==> config.mk <==
export PLATFORM = ihp-sg13g2
export DESIGN_NAME = fifo_protocol_monitor
export DESIGN_NICKNAME = d
export VERILOG_FILES = /design/src/rtl/fifo_protocol_monitor.sv
export SDC_FILE = /design/constraint.sdc
export NUM_CORES = 1
export LEC_CHECK = 0
export BUFFER_PORTS_ARGS = -buffer_cell sg13g2_buf_4
export CORE_ASPECT_RATIO = 0.75
export CORE_UTILIZATION = 45
export CTS_CLUSTER_SIZE = 7
export DETAILED_ROUTE_END_ITERATION = 16
export PLACE_DENSITY = 0.71
export REMOVE_ABC_BUFFERS = 1
export SLEW_MARGIN = 25
export SYNTH_ARGS = -nofsm -noshare
export SYNTH_HDL_FRONTEND = slang
export SYNTH_SLANG_ARGS = --single-unit
==> constraint.sdc <==
create_clock -name clk -period 1.4 [get_ports clk]
set_input_delay 0.07 -clock clk [delete_from_list [all_inputs] [get_ports clk]]
set_output_delay 0.07 -clock clk [all_outputs]
set_load 0.01 [all_outputs]
==> src/rtl/fifo_protocol_monitor.sv <==
// Protocol monitor for N_CH single-clock FIFO channels: shadow occupancy,
// sticky violation flags with first-error capture, and saturating full/empty coverage counters.
module fifo_protocol_monitor #(
  parameter int         N_CH     = 4,
  parameter int         DEPTH    = 16,
  parameter int         RD_LAT   = 1,
  parameter int         CNT_W    = 16,
  parameter logic [4:0] ERR_MASK = 5'b11111,
  localparam int        OCC_W    = $clog2(DEPTH + 1),
  localparam int        CH_W     = (N_CH > 1) ? $clog2(N_CH) : 1
) (
  input  logic                  clk,
  input  logic                  rst,
  input  logic [N_CH-1:0]       wr_en,
  input  logic [N_CH-1:0]       wr_full,
  input  logic [N_CH-1:0]       rd_en,
  input  logic [N_CH-1:0]       rd_empty,
  input  logic [N_CH-1:0]       rd_valid,
  input  logic                  err_clr,
  output logic [5*N_CH-1:0]     err_sticky,
  output logic                  err_any,
  output logic                  first_err_vld,
  output logic [CH_W-1:0]       first_err_ch,
  output logic [4:0]            first_err_code,
  output logic [N_CH*OCC_W-1:0] occ,
  output logic [N_CH*CNT_W-1:0] cov_full,
  output logic [N_CH*CNT_W-1:0] cov_empty
);

  logic [5*N_CH-1:0] det;

  genvar gi;
  generate
    for (gi = 0; gi < N_CH; gi++) begin : g_ch
      logic             wa, ra, spurious, mismatch;
      logic [OCC_W-1:0] occ_reg;
      logic [CNT_W-1:0] cov_full_reg, cov_empty_reg;

      assign wa = wr_en[gi] & ~wr_full[gi];
      assign ra = rd_en[gi] & ~rd_empty[gi];

      // Flag consistency is judged against occupancy before this cycle's update.
      assign mismatch = ((occ_reg == OCC_W'(DEPTH)) != wr_full[gi]) ||
                        ((occ_reg == '0) != rd_empty[gi]);

      if (RD_LAT == 0) begin : g_lat0
        assign spurious = rd_valid[gi] & ~ra;
      end else begin : g_lat1
        logic ra_d_reg;
        always_ff @(posedge clk) begin
          if (rst) ra_d_reg <= 1'b0;
          else     ra_d_reg <= ra;
        end
        assign spurious = rd_valid[gi] & ~ra_d_reg;
      end

      assign det[5*gi +: 5] = {mismatch, spurious, rd_en[gi] & rd_empty[gi],
                               wr_en[gi] & wr_full[gi], wr_full[gi] & rd_empty[gi]} & ERR_MASK;

      always_ff @(posedge clk) begin
        if (rst) begin
          occ_reg       <= '0;
          cov_full_reg  <= '0;
          cov_empty_reg <= '0;
        end else begin
          if (wa && !ra && occ_reg != OCC_W'(DEPTH))
            occ_reg <= occ_reg + OCC_W'(1);
          else if (ra && !wa && occ_reg != '0)
            occ_reg <= occ_reg - OCC_W'(1);
          if (wr_full[gi] && cov_full_reg != '1)
            cov_full_reg <= cov_full_reg + CNT_W'(1);
          if (rd_empty[gi] && cov_empty_reg != '1)
            cov_empty_reg <= cov_empty_reg + CNT_W'(1);
        end
      end

      assign occ[gi*OCC_W +: OCC_W]       = occ_reg;
      assign cov_full[gi*CNT_W +: CNT_W]  = cov_full_reg;
      assign cov_empty[gi*CNT_W +: CNT_W] = cov_empty_reg;
    end
  endgenerate

  logic [5*N_CH-1:0] err_sticky_reg, err_sticky_next;
  logic              err_any_reg, first_err_vld_reg;
  logic [CH_W-1:0]   first_err_ch_reg, sel_ch;
  logic [4:0]        first_err_code_reg, sel_code;
  logic              err_new;

  // Descending scan so the lowest erroring channel is the one left selected.
  always_comb begin
    sel_ch   = '0;
    sel_code = '0;
    for (int c = N_CH - 1; c >= 0; c--) begin
      if (|det[5*c +: 5]) begin
        sel_ch   = CH_W'(c);
        sel_code = det[5*c +: 5];
      end
    end
    err_new         = |det;
    err_sticky_next = (err_clr ? '0 : err_sticky_reg) | det;
  end

  always_ff @(posedge clk) begin
    if (rst) begin
      err_sticky_reg     <= '0;
      err_any_reg        <= 1'b0;
      first_err_vld_reg  <= 1'b0;
      first_err_ch_reg   <= '0;
      first_err_code_reg <= '0;
    end else begin
      err_sticky_reg <= err_sticky_next;
      err_any_reg    <= |err_sticky_next;
      // A fresh error in the clearing cycle re-arms the capture with that error.
      if (err_new && (err_clr || !first_err_vld_reg)) begin
        first_err_vld_reg  <= 1'b1;
        first_err_ch_reg   <= sel_ch;
        first_err_code_reg <= sel_code;
      end else if (err_clr) begin
        first_err_vld_reg  <= 1'b0;
        first_err_ch_reg   <= '0;
        first_err_code_reg <= '0;
      end
    end
  end

  assign err_sticky     = err_sticky_reg;
  assign err_any        = err_any_reg;
  assign first_err_vld  = first_err_vld_reg;
  assign first_err_ch   = first_err_ch_reg;
  assign first_err_code = first_err_code_reg;

endmodule

==> impl_metrics.yaml, run 1 <==
floorplanning:
  rows: 44
  io_pins: 200
  core-area_mm2: 0.0375
  start_util: 0.459
  nWellTaps: 0
  die_x_um: 261
  die_h_um: 204
  die_area_mm2: 0.0533
clock_network:
  clkTransAtPathRegs_ns: 0.03
  clockRootBuffer: "buf_8"
  cts_tree: "done"
  clock_path_buffers: 3
  cts_buffers: 49
  worstSkewPairLatency_ns: 0.37
  htreeDepth: 5
  clock_sink_count: 181
timing:
  rsz0062_at_grt: "yes"
  maxSlewHeadroom: 0.898
  clock_skew_ns: 0.0130
  min_period_ns: 1.41
  setup_viol: 4
  fin_ws_ns: -0.0137
  timing.final.crit_share: 1.01
  timing.fmax_mhz: 707
  final-hold-violation-count: 0
  drv_fanout: 1
  drv_slew: 0
  tightest_slew_ns: 0.256
  fin_tns_setup_ns: -0.0286
critical_path:
  cp-start-kind: "flip-flop"
  crit_slowest_cell: "mux2_2"
  crit_path_end_kind: "flip-flop"
  cp.arrival_ns: 1.66
  timing.reg2reg.setup_slack_ns: -0.01
  crit_type: "reg -> reg"
  crit_required_ns: 1.65
  slowest_delay_ns: 0.24
  cpMostUsedCell: "nand2_1"
  reg2reg_from: "g_ch[3].occ_reg[0]$_SDFFE_PP0P_"
  worst_r2r_endpoint: "first_err_ch[0]$_SDFFE_PP0P_"
  cp_max_fo: 6
  worstPathCellList: "nor4_2, mux2_2, a21oi_2, nand4_1, o21ai_1, buf_2, nand2_1, nand2_1"
  ff2ff_path_depth: 8
routing:
  drc: 0
  viasPerCell: 5.24
  dr.pass1.iters: 4
  num_vias: 8364
  routedWlPerCell_um: 22.9
  wl_mm: 36.6
  postRouteAntennaNets: 0
  first_iter_violations: 286
min_path:
  min_from: "wr_full[3]"
  worstHoldPathType: "in -> reg"
  min_to: "g_ch[3].cov_full_reg[5]$_SDFFE_PP0P_"
  hold_path_depth: 4
finish:
  fillers: 1925
  layout.nets: 1610
  diodes: 0
  syn_to_final_growth_pct: 38.5
  register_area_mm2: 0.00887
  final_cells: 1596
  multi_input_area_mm2: 0.00755
  drive_gt1_frac: 0.186
synthesis:
  synth_top_cell_by_area: "dfrbpq_1"
  synthCells: 1059
  netlist_area_mm2: 0.0172
  ys_seq_area_frac: 0.515
  syn_avg_cell_area_um2: 16.3
  synth-warning-count: 1
  ys_seq_elements: 181
  synth.area.top_cells: "dfrbpq_1 51%, nor2_1 7.2%, xnor2_1 5.5%, nand2_1 4.1%, nand3_1 3.6%"
  yosysTopAreaCellShare: 0.515
  synth_ff_type: "dfrbpq_1"
  synth.distinct_cells: 38
global_route:
  gr-usage-all-layers: 0.0887
  grt_pass1_wl_mm: 56.8
  grt_pass1_vias: 8642
  antenna_found_initial: 0
  grt_max_degree: 17
  overflow: 0
pwr:
  comb_power_share: 0.106
  cellLeakagePower_nw: 1010
  vdd_drop_max_v: 0.0118
  clkPwrFrac: 0.365
  power.internal_mw: 11.4
  switching_share: 0.182
  power_mw: 13.9
  p_switching_mw: 2.54
  p_seq_frac: 0.530
  powerDensity_mw_per_mm2: 584
run_status:
  violations: "max-fanout violations, negative setup slack"
  status: "finished, violations left"
placed_design:
  dp_cells: 1491
  io_buffers: 199
  hpwlAfterDp_mm: 28.8
  dp_worst_setup_slack_ns: 0.00133
  place_congestion: 0.539
run:
  maxCapViolations: 0
-- layout make-up --
type	instances	area share
clock buffer	49	0.0631
clock inverter	11	0.00251
inverter	42	0.00966
multi-input combinational	768	0.316
sequential	181	0.372
tie	181	0.0551
timing repair buffer	364	0.181
-- cell families (layout without fill, tap and decap cells) --
group                  Yosys count  in the layout  synth area share
AND/OR/NAND/NOR                546            546             0.279
flip-flops                     181            181             0.515
AO/OA/AOI/OAI                  109            109            0.0586
buffers and inverters          109            466            0.0508
XOR/XNOR                       106            106            0.0893
multiplexers                     7              7           0.00758
other                            1            181          0.000421
-- how the worst max path moves through the flow --
stage | start | to | slack, ns | cells after the start
CTS | g_ch[3].cov_empty_reg[2]$_SDFFE_PP0P_ | g_ch[3].cov_empty_reg[14]$_SDFFE_PP0P_ | 0.0001 | 7
global placement | g_ch[0].occ_reg[0]$_SDFFE_PP0P_ | first_err_code[0]$_SDFFE_PP0P_ | 0.04 | 7
global route | g_ch[3].occ_reg[0]$_SDFFE_PP0P_ | first_err_ch[0]$_SDFFE_PP0P_ | -0.12 | 8
detailed placement | g_ch[3].cov_empty_reg[2]$_SDFFE_PP0P_ | g_ch[3].cov_empty_reg[10]$_SDFFE_PP0P_ | 0.001 | 7
finish | g_ch[3].occ_reg[0]$_SDFFE_PP0P_ | first_err_ch[0]$_SDFFE_PP0P_ | -0.01 | 8
floorplan | g_ch[3].occ_reg[0]$_SDFFE_PP0P_ | first_err_code[4]$_SDFFE_PP0P_ | -0.1 | 7
-- cell usage after synthesis (all sizes together), types with 4 or more instances --
cell      n
or3       4
nor2    172
nand3b    6
nor4     10
and3     16
xor2     41
and2     28
nand4    31
nor3     47
or2      10
dfrbpq  181
a22oi     5
mux2      7
nor2b    25
xnor2    65
buf      67
o21ai    42
a21oi    61
nand3    68
nand2b   13
and4     16
nand2    98
inv      42
-- routing by layer --
layer / up-vias / global-route usage / wire [um]
Metal5: - / 0 / 4
Metal4: 2 / 0.000164 / 585
Metal3: 111 / 0.146 / 16300
Metal2: 3702 / 0.216 / 19600
Metal1: 4549 / - / -
-- cells in the final DEF, fill, tap and decap left out, drive strengths merged, types with 41 or more instances in the layout --
| cell | instances |
|---|---|
| buf | 390 |
| tiehi | 181 |
| dfrbpq | 181 |
| nor2 | 172 |
| nand2 | 98 |
| nand3 | 68 |
| xnor2 | 65 |
| a21oi | 61 |
| inv | 53 |
| nor3 | 47 |
| o21ai | 42 |
| xor2 | 41 |
-- worst max-delay path, delay by kind of cell, from the launching register on --
kind	cells	cell delay [ns]
simple gates	4	0.51
mux	1	0.24
compound gates	2	0.22
flops	1	0.18
buf+inv	1	0.14
-- power groups by stage --
stage	clock network [mW]	registers, mW	logic (mW)
3_3_place_gp	0	7.43	1.33
5_1_grt	5.40	7.39	1.62
3_5_place_dp	0	7.44	1.35
2_1_floorplan	0	7.52	0.602
4_1_cts	5.17	7.37	1.42
6_report	5.08	7.38	1.47
-- timing repair --
action	4_1_cts	5_1_grt
hold buffers	23	0
hold endpoints to repair	25	0
setup buffers	3	19
endpoints found under the setup margin	2	41
resized for setup	1	26
pin swaps	1	19
cloned	0	0
-- metrics by stage --
step	cell area (um^2)	hold slack, ns	util
after floorplan	17900	0.123	-
after global placement	21700	0.277	0.577
after detailed placement	21700	0.280	0.577
after CTS	23600	0.00549	0.630
after global routing	23900	0.0315	0.636
final	23900	0.0207	0.636
Power figures use the tool's default switching activity.
==> run 2: changes to the inputs <==
Clock period 1.4 ns to 1.2 ns, I/O delays scaled along.
==> impl_metrics.yaml, run 2 (same netlist as run 1, synthesis figures left out) <==
critical_path:
  timing.reg2reg.setup_slack_ns: -0.15
  crit_path_end_kind: "flip-flop"
  crit_type: "reg -> reg"
  worst_r2r_endpoint: "first_err_code[1]$_SDFFE_PP0P_"
  crit_required_ns: 1.45
  reg2reg_from: "g_ch[0].occ_reg[1]$_SDFFE_PP0P_"
  cp_max_fo: 6
  cp.arrival_ns: 1.61
  cp-start-kind: "flip-flop"
  ff2ff_path_depth: 8
finish:
  final_common_cell: "buf_1"
  diodes: 0
  final_cells: 1736
  layout.nets: 1750
  fillers: 1850
  syn_to_final_growth_pct: 47.0
  final_cell_mix: "243 x buf_1, 203 x buf_4, 181 x tiehi, 168 x dfrbpq_1, 152 x nor2_1"
  drive_gt1_frac: 0.228
global_route:
  gr-usage-metal4: 0
  top_usage_layer: "Metal2"
  grt_max_degree: 17
  grtUsagemetal3: 0.151
  grt_pass1_wl_mm: 59.3
  gr-usage-all-layers: 0.0929
  grt_use_metal2: 0.229
  antenna_found_initial: 0
  grt_pass1_vias: 9160
  overflow: 0
pwr:
  cellLeakagePower_nw: 937
  powerDensity_mw_per_mm2: 647
  vdd_drop_max_v: 0.0200
  power_mw: 16.4
floorplanning:
  die_area_mm2: 0.0533
  core-area_mm2: 0.0375
  rows: 44
  nWellTaps: 0
  io_pins: 200
  die_x_um: 261
  start_util: 0.459
  die_h_um: 204
placed_design:
  io_buffers: 199
  place_congestion: 0.537
  dp_cells: 1601
  hpwlAfterDp_mm: 29.6
routing:
  num_vias: 8903
  postRouteAntennaNets: 0
  routedWlPerCell_um: 22.3
  viasPerCell: 5.13
  wl_mm: 38.6
  drc: 0
  first_iter_violations: 313
  dr.pass1.iters: 4
clock_network:
  htreeDepth: 5
  clock_sink_count: 181
  cts_buffers: 49
  cts_tree: "done"
  worstSkewPairLatency_ns: 0.38
  clkTransAtPathRegs_ns: 0.03
  clockRootBuffer: "buf_8"
  clock_path_buffers: 3
timing:
  setup_viol: 40
  tightest_slew_ns: 0.231
  fin_ws_ns: -0.154
  rsz0062_at_grt: "yes"
  drv_fanout: 1
  maxSlewHeadroom: 0.908
  hold_slack_ns: 0.0253
  fin_tns_setup_ns: -1.99
  clock_skew_ns: 0.0167
  final-hold-violation-count: 0
  min_period_ns: 1.35
  timing.fmax_mhz: 739
  timing.final.crit_share: 1.13
  drv_slew: 0
min_path:
  worstHoldPathType: "in -> reg"
  hold_path_depth: 4
  min_to: "err_sticky[8]$_SDFF_PP0_"
  min_from: "rd_valid[1]"
run_status:
  violations: "max-fanout violations, negative setup slack"
  status: "finished, violations left"
run:
  maxCapViolations: 0
==> run 2: cell count changes in the layout (fill, tap and decap cells not counted), sizes merged <==
cell / previous run / this run
buf: 390 / 529
dlygate4sd3: 23 / 24
==> run 2: cell type report <==
type | count | area [um^2] | area share
Inverter | 42 | 234 | 0.00924
Clock buffer | 49 | 1500 | 0.0594
Tie cell | 181 | 1310 | 0.0519
Timing Repair Buffer | 504 | 5480 | 0.217
Multi-Input combinational cell | 768 | 7840 | 0.310
Clock inverter | 11 | 59.9 | 0.00236
Sequential cell | 181 | 8890 | 0.351
==> run 2: worst max-delay path, stage by stage, from the launching register on <==
cell      delay [ns]
dfrbpq_1        0.18
nor4_2          0.17
mux2_1          0.19
o21ai_1         0.18
nand4_1         0.14
o21ai_1         0.13
buf_2           0.13
nand2_1         0.07
nand3_1         0.05
==> run 2: metrics by stage <==
stage	worst slack (ns)	instance area (um^2)	util
5_1_grt	-0.231	25300	0.675
6_report	-0.154	25300	0.675
3_3_place_gp	-0.124	22500	0.600
2_1_floorplan	-0.296	17900	-
3_5_place_dp	-0.162	22500	0.600
4_1_cts	-0.139	24700	0.658
==> run 2: layer usage <==
metal / wire [um] / part of all wire / vias up
Metal1: - / - / 4832
Metal5: 0 / 0 / -
Metal4: 790 / 0.020 / 0
Metal2: 21100 / 0.55 / 3917
Metal3: 16700 / 0.43 / 154
==> run 2: worst max path at each step <==
stage	startpoint	endpoint	slack, ns	cells past startpoint
5_1_grt	g_ch[0].occ_reg[3]$_SDFFE_PP0P_	first_err_code[2]$_SDFFE_PP0P_	-0.23	7
3_5_place_dp	g_ch[3].occ_reg[0]$_SDFFE_PP0P_	first_err_code[1]$_SDFFE_PP0P_	-0.16	8
3_3_place_gp	g_ch[0].occ_reg[0]$_SDFFE_PP0P_	first_err_code[4]$_SDFFE_PP0P_	-0.12	8
4_1_cts	g_ch[0].occ_reg[0]$_SDFFE_PP0P_	first_err_code[1]$_SDFFE_PP0P_	-0.14	8
2_1_floorplan	g_ch[3].occ_reg[0]$_SDFFE_PP0P_	first_err_code[4]$_SDFFE_PP0P_	-0.30	7
6_report	g_ch[0].occ_reg[1]$_SDFFE_PP0P_	first_err_code[1]$_SDFFE_PP0P_	-0.15	8
==> run 2: report_power, final <==
group | switching, mW | internal, mW
sequential | 0.0973 | 8.50
clock | 1.93 | 3.98
combinational | 0.965 | 0.916
total | 2.99 | 13.4
==> run 2: repair_timing <==
action,4_1_cts,5_1_grt
setup buffers,21,43
hold endpoints to repair,30,0
hold buffers,24,0
gates cloned,0,0
pin swaps,38,81
endpoints found under the setup margin,56,122
resized for setup,28,96
